===== src/rtl/video_timing_pkg.sv =====
// Shared 720p60 raster constants so the timing generator, ray tracer and
// encoder all agree on frame geometry and pixel-coordinate width.
package video_timing_pkg;

    localparam int H_ACTIVE = 1280;
    localparam int H_FRONT  = 110;
    localparam int H_SYNC   = 40;
    localparam int H_BACK   = 220;
    localparam int V_ACTIVE = 720;
    localparam int V_FRONT  = 5;
    localparam int V_SYNC   = 5;
    localparam int V_BACK   = 20;

    localparam int H_TOTAL = H_ACTIVE + H_FRONT + H_SYNC + H_BACK;
    localparam int V_TOTAL = V_ACTIVE + V_FRONT + V_SYNC + V_BACK;

    localparam int CNT_W = 11;

    typedef logic [CNT_W-1:0] coord_t;

endpackage


===== src/rtl/sync_window_decode.sv =====
// Inclusive window compare: flags when value lies within [LO, HI].
module sync_window_decode #(
    parameter int          W  = 11,
    parameter logic [W-1:0] LO = 1,
    parameter logic [W-1:0] HI = 1
) (
    input  logic [W-1:0] value,
    output logic         in_window
);

    assign in_window = (value >= LO) && (value <= HI);

endmodule


===== src/rtl/video_timing_generator.sv =====
// Free-running raster counter with zero-latency sync/active decode; the
// syncs and active flag are combinationally forced inactive during reset.
module video_timing_generator #(
    parameter int   H_ACTIVE  = video_timing_pkg::H_ACTIVE,
    parameter int   H_FRONT   = video_timing_pkg::H_FRONT,
    parameter int   H_SYNC    = video_timing_pkg::H_SYNC,
    parameter int   H_BACK    = video_timing_pkg::H_BACK,
    parameter int   V_ACTIVE  = video_timing_pkg::V_ACTIVE,
    parameter int   V_FRONT   = video_timing_pkg::V_FRONT,
    parameter int   V_SYNC    = video_timing_pkg::V_SYNC,
    parameter int   V_BACK    = video_timing_pkg::V_BACK,
    parameter logic HSYNC_POL = 1'b1,
    parameter logic VSYNC_POL = 1'b1,
    parameter int   CNT_W     = video_timing_pkg::CNT_W
) (
    input  logic             clk,
    input  logic             reset,
    output logic [CNT_W-1:0] hcount,
    output logic [CNT_W-1:0] vcount,
    output logic             hsync,
    output logic             vsync,
    output logic             video_active
);

    localparam int H_TOTAL = H_ACTIVE + H_FRONT + H_SYNC + H_BACK;
    localparam int V_TOTAL = V_ACTIVE + V_FRONT + V_SYNC + V_BACK;

    localparam logic [CNT_W-1:0] H_LAST  = CNT_W'(H_TOTAL - 1);
    localparam logic [CNT_W-1:0] V_LAST  = CNT_W'(V_TOTAL - 1);
    localparam logic [CNT_W-1:0] H_VIS   = CNT_W'(H_ACTIVE);
    localparam logic [CNT_W-1:0] V_VIS   = CNT_W'(V_ACTIVE);
    localparam logic [CNT_W-1:0] HS_LO   = CNT_W'(H_ACTIVE + H_FRONT);
    localparam logic [CNT_W-1:0] HS_HI   = CNT_W'(H_ACTIVE + H_FRONT + H_SYNC - 1);
    localparam logic [CNT_W-1:0] VS_LO   = CNT_W'(V_ACTIVE + V_FRONT);
    localparam logic [CNT_W-1:0] VS_HI   = CNT_W'(V_ACTIVE + V_FRONT + V_SYNC - 1);

    logic [CNT_W-1:0] hcount_q, hcount_d;
    logic [CNT_W-1:0] vcount_q, vcount_d;
    logic             h_in_sync;
    logic             v_in_sync;

    always_comb begin
        hcount_d = hcount_q + 1'b1;
        vcount_d = vcount_q;
        if (reset) begin
            hcount_d = '0;
            vcount_d = '0;
        end else if (hcount_q == H_LAST) begin
            hcount_d = '0;
            vcount_d = (vcount_q == V_LAST) ? '0 : vcount_q + 1'b1;
        end
    end

    always_ff @(posedge clk) begin
        hcount_q <= hcount_d;
        vcount_q <= vcount_d;
    end

    sync_window_decode #(.W(CNT_W), .LO(HS_LO), .HI(HS_HI)) u_hsync_win (
        .value     (hcount_q),
        .in_window (h_in_sync)
    );

    sync_window_decode #(.W(CNT_W), .LO(VS_LO), .HI(VS_HI)) u_vsync_win (
        .value     (vcount_q),
        .in_window (v_in_sync)
    );

    // vsync decodes from vcount only, so it can only change where vcount does: at hcount wrap.
    assign hcount       = hcount_q;
    assign vcount       = vcount_q;
    assign hsync        = (h_in_sync && !reset) ? HSYNC_POL : ~HSYNC_POL;
    assign vsync        = (v_in_sync && !reset) ? VSYNC_POL : ~VSYNC_POL;
    assign video_active = (hcount_q < H_VIS) && (vcount_q < V_VIS) && !reset;

endmodule


===== config.mk =====
export PLATFORM = asap7
export DESIGN_NAME = video_timing_generator
export DESIGN_NICKNAME = d
export VERILOG_FILES = /design/src/rtl/video_timing_pkg.sv /design/src/rtl/sync_window_decode.sv /design/src/rtl/video_timing_generator.sv
export SDC_FILE = /design/constraint.sdc
export NUM_CORES = 1
export LEC_CHECK = 0
export ABC_CLOCK_PERIOD_IN_PS = 425
export BUFFER_PORTS_ARGS = -buffer_cell BUFx3_ASAP7_75t_R
export CORE_MARGIN = 2.5
export CORE_UTILIZATION = 45
export CORNER = WC
export CTS_BUF_LIST = BUFx4_ASAP7_75t_R BUFx8_ASAP7_75t_R
export CTS_CLUSTER_DIAMETER = 40
export DETAILED_ROUTE_END_ITERATION = 6
export PLACE_DENSITY = 0.69
export SYNTH_ARGS = -nofsm -noshare
export SYNTH_HDL_FRONTEND = slang
export SYNTH_HIERARCHICAL = 1
export SYNTH_MINIMUM_KEEP_SIZE = 0
export SYNTH_SLANG_ARGS = --single-unit

===== constraint.sdc =====
# times in ps, capacitances in fF
create_clock -name clk -period 425 [get_ports clk]
set_input_delay 63.75 -clock clk [delete_from_list [all_inputs] [get_ports clk]]
set_output_delay 63.75 -clock clk [all_outputs]
set_load 0.5 [all_outputs]

Word-level counts from Yosys, hierarchy flattened
Cells that the tools add are included.
{ "classes": {"n_reduce_logical": 8, "add_sub_neg": 2, "magnitude_cmp": 6, "n_eq_ne": 2, "mux": 3} }
{ "ops": {"columns": ["operator", "n"], "rows": [
  ["$add A11 B1 Y11 const B", 2],
  ["$eq A11 B10 Y1 const B", 1],
  ["$eq A11 B11 Y1 const B", 1],
  ["$ge A11 B10 Y1 const B", 1],
  ["$ge A11 B11 Y1 const B", 1],
  ["$le A11 B10 Y1 const B", 1],
  ["$le A11 B11 Y1 const B", 1],
  ["$lt A11 B10 Y1 const B", 1],
  ["$lt A11 B11 Y1 const B", 1],
  ["$mux W11", 1],
  ["$logic_and A1 B1 Y1", 6],
  ["$mux W1", 2],
  ["$reduce_or A2 Y1", 1],
  ["$logic_not A1 Y1", 1]
]} }
{ "word_totals": {"input_bits": 2, "word_cells": 23, "out_inout_bits": 25, "reg_bits": 22} }

Logic depth before layout (Yosys ltp)
Gate-level depths: netlist of the first run.
{ "depth": {"word_depth": 4, "mapped_depth": 7, "depth_no_buf": 6} }

Hierarchy
Netlist of the first run, hierarchy kept.
{ "modules_own_cells": {"columns": ["mod", "cells_each", "area_per_inst_um2", "seq_area_each_um2", "n_inst"], "rows": [
  ["video_timing_generator", 124, 15.892, 6.415, 1],
  ["sync_window_decode at u_hsync_win", 11, 0.962, 0.000, 1],
  ["sync_window_decode at u_vsync_win", 8, 0.758, 0.000, 1]
]} }

Worst setup path after synthesis of the first run
No wires, ideal clock.
{ "synth_timing": {"path_kind": "reg-to-reg", "startpoint": "reg hcount_q[5], in the netlist hcount[5]", "endpoint": "reg vcount_q[10], in the netlist vcount[10]", "arrival_ps": 398.6, "setup_ps": 29.5, "path_buffers": 1, "slack_ps": -3.1, "period_less_slack_ps": 428.1, "stages_incl_launch_ff": 7, "required_ps": 395.5, "cell_sequence": "DFFHQNx1 > OR3x1 > OR5x1 > BUFx6f > OR4x1 > OAI21x1 > AND3x2"} }
{ "synth_via": {"elab_chain_len": 1} }
{ "synth_lines": {"columns": ["item", "line", "source"], "rows": [
  ["start: declaration", "video_timing_generator.sv:37", "logic [CNT_W-1:0] hcount_q, hcount_d;"],
  ["start signal: assignment", "video_timing_generator.sv:55", "hcount_q <= hcount_d;"],
  ["$eq A11 B11 Y1", "video_timing_generator.sv:48", "end else if (hcount_q == H_LAST) begin"],
  ["end signal: assignment", "video_timing_generator.sv:56", "vcount_q <= vcount_d;"],
  ["end: declaration", "video_timing_generator.sv:38", "logic [CNT_W-1:0] vcount_q, vcount_d;"]
]} }
Every way passes these cells.
A chain may end at the register's enable or synchronous reset.

Worst setup path after layout of the first run
{ "layout_timing": {"startpoint": "reg hcount_q[5], in the netlist hcount[5]", "endpoint": "reg vcount_q[7], in the netlist vcount[7]"} }
The elaborated chain is that of the path after synthesis.

==> flow_summary.ini, run 1 <==
[place]
portBuffers = 26
place_inst = 226
dp_hpwl_um = 319
place_congestion = 0.523

[clock_network]
path_clk_slew_ps = 37
cts_tree = built
clockBufferDepth = 2
htree_num_levels = 1
clk_latency_ps = 75
root_buffer = BUFx4
clock-sinks = 22
cts-buffers-inserted = 3

[synthesis]
postSynth.asyncResetShare_pct = 0
synth_top_area_share_pct = 36.4
syn_inst = 143
synth.most_common_cell = INVx1
ys_ff_latch = 22
yosysTopAreaCell = DFFHQNx1
ys_types = 30
syn_area_per_cell_sq_um = 0.123
synthFlopType = DFFHQNx1
yosys_warnings = 34
syn_nets = 145
syn-cell-area_sq_um = 17.6
synthTopCellsByCount = 26 x INVx1, 22 x DFFHQNx1, 13 x AND3x1
ys_seq_area_share_pct = 36.4
synthTopCellsByArea = DFFHQNx1 36%, AND3x1 6.5%, INVx1 6.5%, OR3x1 5.0%, OAI21x1 4.6%

[worst_setup_path]
crit_arrival_ps = 502
end_kind = register
start_kind = register
crit_required_ps = 483
cp_max_fo = 7
worstSetupPathType = reg -> reg

[layout]
synthToLayoutAreaGrowth_pct = 40.1
drive_gt1_share_pct = 54.8
nets = 213
fin_util_pct = 66.9
instances_no_fill = 254
n_antenna_cell = 0

[die]
core_sq_um = 36.9
die_x_um = 11.3
placementRows = 22
io_pins = 27
die_h_um = 11.3
initial_core_util_pct = 47.7
die-area_sq_um = 127

[sta]
grt_setup_unrepaired = true
finClkSkew_ps = 3.70
max_freq_ghz = 2.25
hold_viol_final = 0
tightest_slew_ps = 82.2
slew_viol_final = 0
relSlewSlack_pct = 74.3
period_needed_ps = 444
fin_crit_sh_pct = 105
setup_violations = 12
setup_slack_ps = -19.2

[global_routing]
global_route.overflow_total = 0
gr-usage-all-layers_pct = 3.96
grt_use_m4_pct = 1.64
use_m2_pct = 8.48
grt_pass1_wl_um = 651
grt_max_degree = 13
grt.busiest_layer = M2
grt_use_m3_pct = 8.03
grt_pass1_vias = 1389

[route]
wl_m2_um = 159
m4_length_um = 37
wl_m3_um = 205
wirelength_um = 413
vias = 1533
drc = 0
drtIter0Drc = 31
ant_nets = 0
firstDrtPassIters = 3
wire_per_inst_um = 1.63
vias_per_cell = 6.04

[worst_hold_path]
min-delay-path-class = in -> reg

[power_and_ir_drop]
power_density_nw_per_um2 = 3520
total_power_uw = 86.9
leakage_uw = 0.414
peakVddDrop_mv = 1.82

[run]
maxCapViolCount = 0

[status]
outcome = complete, but fails checks
violations = setup timing
## critical path: stages, from the launching register on
cell and delay [ps]:
DFFHQNx1 86, BUFx3 34, OR3x1 48, OR5x1 104, OR4x2 79, XNOR2x2 48, AND2x4 27
## final timing paths
path / start / end / slack, ps / cells past startpoint
min reg2reg: hcount[3]$_SDFF_PP0_ / hcount[3]$_SDFF_PP0_ / 104 / 2
max: hcount[5]$_SDFF_PP0_ / vcount[7]$_SDFFE_PP0P_ / -19 / 6
min: reset / hcount[0]$_SDFF_PP0_ / 49 / 3
max reg2reg: hcount[5]$_SDFF_PP0_ / vcount[7]$_SDFFE_PP0P_ / -19 / 6
## registers in the layout, summed over array words and instances (netlist names)
signal  cells
vcount     11
hcount     11
## per-layer routing
metal,vias up,share of wire (%)
M1,612,-
M6,0,0
M4,16,9.0
M2,824,38
M7,-,0
M5,0,2.7
M3,81,50
## power by group
part	internal (uW)	total, uW	switching (uW)
sequential	48.7	49.1	0.402
combinational	3.74	7.02	2.93
clock	16.2	30.7	14.5
## timing repair
item                                    4_1_cts  5_1_grt
setup buffers                                20        4
hold buffers                                  0        0
endpoints found under the setup margin        3       12
pin swaps                                     9        5
gates resized for setup                      20        5
## through the flow
stage | setup TNS, ps | setup WS [ps] | instance area [sq um] | hold slack, ps
floorplan | 0 | 1.20 | 17.6 | 97.0
finish | -92.0 | -19.2 | 24.7 | 48.8
CTS | -103 | -15.0 | 24.2 | 50.0
detailed placement | 0 | 11.8 | 22.0 | 104
global placement | 0 | 16.0 | 22.0 | 103
global route | -219 | -29.9 | 24.7 | 51.2
## layout make-up
| type | count | area (sq um) |
|---|---|---|
| fill | 211 | 12.2 |
| multi-input combinational | 90 | 9.70 |
| sequential | 22 | 6.42 |
| timing repair buffer | 67 | 5.42 |
| inverter | 27 | 1.37 |
| tap | 44 | 1.28 |
| clock buffer | 4 | 0.481 |
## cell families (layout without fill, tap and decap cells)
logic type             after synthesis  count (layout)  share of synthesized area [%]
XOR/XNOR                             8               8                           7.45
AO/OA/AOI/OAI                       17              17                           10.3
flip-flops                          22              22                           36.4
buffers and inverters               31              98                           9.35
AND/OR/NAND/NOR                     65              65                           36.4
## layout by cell type, fill, tap and decap left out, types with 2 or more instances in the layout
| cell type | count |
|---|---|
| BUFx3 | 37 |
| BUFx2 | 30 |
| DFFHQNx1 | 22 |
| INVx1 | 16 |
| AND3x1 | 13 |
| OR3x1 | 10 |
| INVx2 | 9 |
| AND2x2 | 7 |
| OAI21x1 | 7 |
| NAND2x1 | 6 |
| OR4x1 | 5 |
| XNOR2x2 | 5 |
| AND2x4 | 5 |
| AO21x1 | 4 |
| OR5x1 | 4 |
| AND3x2 | 4 |
| OA21x2 | 3 |
| BUFx4 | 3 |
| INVx3 | 2 |
| OA211x2 | 2 |
| XNOR2x1 | 2 |
| OR4x2 | 2 |
| NOR2x1 | 2 |
Power figures use the tool's default switching activity.
==> run 2: changes to the inputs <==
CTS_BUF_LIST = not set   (was BUFx4_ASAP7_75t_R BUFx8_ASAP7_75t_R)
==> run 2 against run 1 <==
Compared with the run above: the run still ends with setup timing unresolved; sequential share of layout area increased by 0.14 points; power decreased by 8.0%; sequential power barely moved; largest cell class unchanged.
==> flow_summary.ini, run 2 (same netlist as run 1, synthesis figures left out) <==
[place]
dp_hpwl_um = 319
portBuffers = 26
placed_area_sq_um = 22.0
place_congestion = 0.523

[power_and_ir_drop]
power_density_nw_per_um2 = 3260
leakage_uw = 0.410
peakVddDrop_mv = 1.38

[sta]
fin_setup_tns_ps = -115
hold_viol_final = 0
slew_viol_final = 0
tightest_slew_ps = 82.5
holdWs_ps = 46.8
setup_slack_ps = -22.6
grt_setup_unrepaired = true
fin_crit_sh_pct = 105
max_freq_ghz = 2.23
relSlewSlack_pct = 74.2
setup_violations = 12
finClkSkew_ps = 6.33
period_needed_ps = 448

[die]
io_pins = 27
die-area_sq_um = 127
die_h_um = 11.3
initial_core_util_pct = 47.7
core_sq_um = 36.9
placementRows = 22
die_x_um = 11.3

[worst_setup_path]
start_kind = register
crit_arrival_ps = 501
r2r_end = vcount[7]$_SDFFE_PP0P_
crit_family = simple AND/OR/NAND/NOR gates
crit_slowest_cell = OR5x1
worstSetupPathType = reg -> reg
end_kind = register
crit_chain = BUFx3 > OR3x1 > OR5x1 > OR4x2 > XNOR2x2 > AND2x4
crit_required_ps = 478
cp_max_fo = 7
worst-r2r-setup-slack_ps = -23
crit_buf_inv = 1
cpPeakStageDelay_ps = 103
worstRegToRegCells = 6
reg2reg_from = hcount[5]$_SDFF_PP0_

[worst_hold_path]
min-delay-path-class = in -> reg
hold_start = reset
holdPathEnd = hcount[0]$_SDFF_PP0_
min_path_cells = 3

[route]
drc = 0
drtIter0Drc = 36
ant_nets = 0
vias_per_cell = 6.03
firstDrtPassIters = 3
wire_per_inst_um = 1.64
wirelength_um = 416
vias = 1531

[layout]
layout_common_cells = 37 x BUFx3, 33 x BUFx2, 22 x DFFHQNx1
fin_util_pct = 66.5
synthToLayoutAreaGrowth_pct = 39.3
nets = 213
drive_gt1_share_pct = 54.8
n_antenna_cell = 0
final_common_cell = BUFx3
design_area_sq_um = 24.5

[clock_network]
clockBufferDepth = 2
root_buffer = BUFx2
cts_tree = built
clk_latency_ps = 71
cts-buffers-inserted = 3
clock-sinks = 22
htree_num_levels = 1
path_clk_slew_ps = 60

[status]
outcome = complete, but fails checks
violations = setup timing

[global_routing]
grt_max_degree = 13
grt_pass1_wl_um = 645
gr-usage-all-layers_pct = 3.93
grt_pass1_vias = 1370
global_route.overflow_total = 0

[run]
maxCapViolCount = 0
## run 2: area by class of cell
| cell class | instances | area, sq um |
|---|---|---|
| Sequential cell | 22 | 6.42 |
| Clock buffer | 4 | 0.335 |
| Multi-Input combinational cell | 90 | 9.70 |
| Inverter | 27 | 1.39 |
| Tap cell | 44 | 1.28 |
| Timing Repair Buffer | 67 | 5.42 |
| Fill cell | 215 | 12.3 |
## run 2: worst register-to-register path, stage delays in order (launching register included)
cell and delay [ps]:
DFFHQNx1 92, BUFx3 34, OR3x1 47, OR5x1 103
OR4x2 79, XNOR2x2 48, AND2x4 27
## run 2: what timing repair did
action	4_1_cts	5_1_grt
hold buffers	0	0
endpoints found under the setup margin	3	12
resized for setup	16	10
pin swaps	8	5
setup buffers	17	7
## run 2: worst max-delay path by stage
stage,slack [ps],cells after the start,endpoint,startpoint
finish,-23,6,vcount[7]$_SDFFE_PP0P_,hcount[5]$_SDFF_PP0_
global route,-34,7,hsync,hcount[1]$_SDFF_PP0_
CTS,-19,6,vsync,vcount[9]$_SDFFE_PP0P_
detailed placement,12,5,vcount[10]$_SDFFE_PP0P_,hcount[4]$_SDFF_PP0_
global placement,16,5,vcount[10]$_SDFFE_PP0P_,hcount[6]$_SDFF_PP0_
floorplan,1,6,vcount[10]$_SDFFE_PP0P_,hcount[5]$_SDFF_PP0_
## run 2: through the flow
step	cells	power (uW)	setup slack (ps)
5_1_grt	254	81.7	-33.9
2_1_floorplan	143	54.6	1.20
4_1_cts	247	79.6	-18.9
3_5_place_dp	226	56.8	11.8
3_3_place_gp	226	56.7	16.0
6_report	254	79.9	-22.6
## run 2: layer usage
layer  routed length (um)  global-route usage, %
M2                    154                   8.25
M3                    210                   8.03
M4                     39                   1.64
M5                     12                   1.02
M6                      0                      0
M7                      0                      0
## run 2: power breakdown
| group | switching, uW | internal (uW) |
|---|---|---|
| Clock | 14.8 | 9.03 |
| Sequential | 0.402 | 48.6 |
| Combinational | 2.95 | 3.74 |
| Total | 18.1 | 61.4 |
==> run 3: changes to the inputs <==
CAP_MARGIN = 10   (was not set)
CELL_PAD_IN_SITES_DETAIL_PLACEMENT = 0   (was not set)
CELL_PAD_IN_SITES_GLOBAL_PLACEMENT = 2   (was not set)
CORE_UTILIZATION = 31   (was 45)
PLACE_DENSITY = 0.74   (was 0.69)
==> run 3 against run 2 <==
Compared with the run above: the flow still finishes with violations (setup timing); power is 2.9% lower; setup slack worse by 0.50 ps; non-clock buffer count is 5 lower; register-to-register slack better by 25 ps; hold slack worse by 6.2 ps; sequential cell count stayed put; clock-buffer cell count is 1 lower; sequential power hardly changed; clock skew is 2.0 ps higher; die area is 24% higher; critical path type is now reg -> out; critical endpoint is now hsync.
==> flow_summary.ini, run 3 (same netlist as run 1, synthesis figures left out) <==
[route]
m4_length_um = 39
drc = 0
vias_per_cell = 5.47
ant_nets = 0
wl_m2_um = 163
drtIter0Drc = 44
vias = 1416
wire_per_inst_um = 1.59
wl_m3_um = 197
firstDrtPassIters = 2
wirelength_um = 411

[worst_setup_path]
worstSetupPathType = reg -> out
end_kind = output port
worst-r2r-setup-slack_ps = 3
cp_max_fo = 2
cpPeakStageDelay_ps = 96
path_common_cell = BUFx3
crit_buf_inv = 3
crit_chain = INVx1 > BUFx3 > AND2x4 > AO21x1 > AO32x1 > AND2x2 > BUFx3
start_kind = register
crit_arrival_ps = 384
crit_family = flip-flops
crit_required_ps = 361
crit_slowest_cell = DFFHQNx1

[sta]
period_needed_ps = 448
fin_crit_sh_pct = 105
tightest_slew_ps = 83.6
relSlewSlack_pct = 73.9
slew_viol_final = 0
hold_viol_final = 0
finClkSkew_ps = 8.31
setup_slack_ps = -23.1
setup_violations = 3
holdWs_ps = 40.6
max_freq_ghz = 2.23
grt_setup_unrepaired = true
fin_setup_tns_ps = -55.3

[die]
io_pins = 27
die_h_um = 12.5
die-area_sq_um = 157
initial_core_util_pct = 32.4
core_sq_um = 54.3
placementRows = 27
die_x_um = 12.5

[clock_network]
cts_tree = built
htree_num_levels = 1
path_clk_slew_ps = 63
root_buffer = BUFx2
clk_latency_ps = 73
clockBufferDepth = 2
cts-buffers-inserted = 3
clock-sinks = 22

[status]
violations = setup timing
outcome = complete, but fails checks

[power_and_ir_drop]
p_seq_share_pct = 63.2
leakage_uw = 0.396
internal_power_uw = 58.7
p_sw_uw = 18.5
p_comb_share_pct = 8.6
power_density_nw_per_um2 = 3190
p_clk_share_pct = 28.2
total_power_uw = 77.6
swShare_pct = 23.8
peakVddDrop_mv = 0.874

[place]
dp_hpwl_um = 328
place_congestion = 0.504
portBuffers = 26
placed_area_sq_um = 22.5

[layout]
n_antenna_cell = 0
drive_gt1_share_pct = 52.2
design_area_sq_um = 24.3
nets = 208
final_common_cell = BUFx2
synthToLayoutAreaGrowth_pct = 37.9
fillCellCount = 302
layout_common_cells = 33 x BUFx2, 32 x BUFx3, 22 x DFFHQNx1
fin_util_pct = 44.7

[global_routing]
grt_pass1_wl_um = 654
gr-usage-all-layers_pct = 3.24
grt_pass1_vias = 1371
global_route.overflow_total = 0
grt_max_degree = 14

[worst_hold_path]
min-delay-path-class = in -> reg

[run]
maxCapViolCount = 0
==> run 3: power groups by stage <==
stage	logic [uW]	clock network (uW)	registers, uW
global placement	5.55	0	51.3
detailed placement	5.56	0	51.2
global route	7.10	23.6	49.1
finish	6.69	21.8	49.0
CTS	6.71	22.4	49.0
floorplan	3.30	0	51.3
==> run 3: metrics by stage <==
stage	setup WS (ps)	instances
3_3_place_gp	21.0	240
4_1_cts	-24.9	255
6_report	-23.1	259
3_5_place_dp	14.6	240
2_1_floorplan	1.20	143
5_1_grt	-40.2	259
==> run 3: final cells by class <==
type                       instances  area, sq um  area share, %
clock buffer                       3        0.219          0.900
clock inverter                     1       0.0729          0.300
inverter                          27         1.33           5.46
multi-input combinational         90         9.70           39.9
sequential                        22         6.42           26.4
tap                               54         1.57           6.48
timing repair buffer              62         4.99           20.5
==> run 3: final timing paths <==
kind,startpoint,end,cells after the start
max,hcount[1]$_SDFF_PP0_,hsync,7
min reg2reg,hcount[3]$_SDFF_PP0_,hcount[3]$_SDFF_PP0_,2
max reg2reg,hcount[5]$_SDFF_PP0_,vcount[3]$_SDFFE_PP0P_,5
min,reset,vcount[0]$_SDFFE_PP0P_,3
==> run 3: what timing repair did <==
item / in CTS / in global routing
gates resized for setup: 12 / 5
gates cloned: 0 / 0
pin swaps: 3 / 9
hold endpoints to repair: 0 / 0
setup buffers: 11 / 4
setup endpoints to repair: 3 / 12
hold buffers: 0 / 0
==> run 3: tightest hold or removal path, cell delays in order <==
cell	delay, ps
BUFx3	17
INVx1	27
AND3x1	33
==> run 3: metal layers <==
metal  global-route usage [%]  part of all wire, %
M2                       6.66                   40
M3                       6.44                   48
M4                       1.71                  9.5
M5                      0.900                  2.4
M6                          0                    0
M7                          0                    0
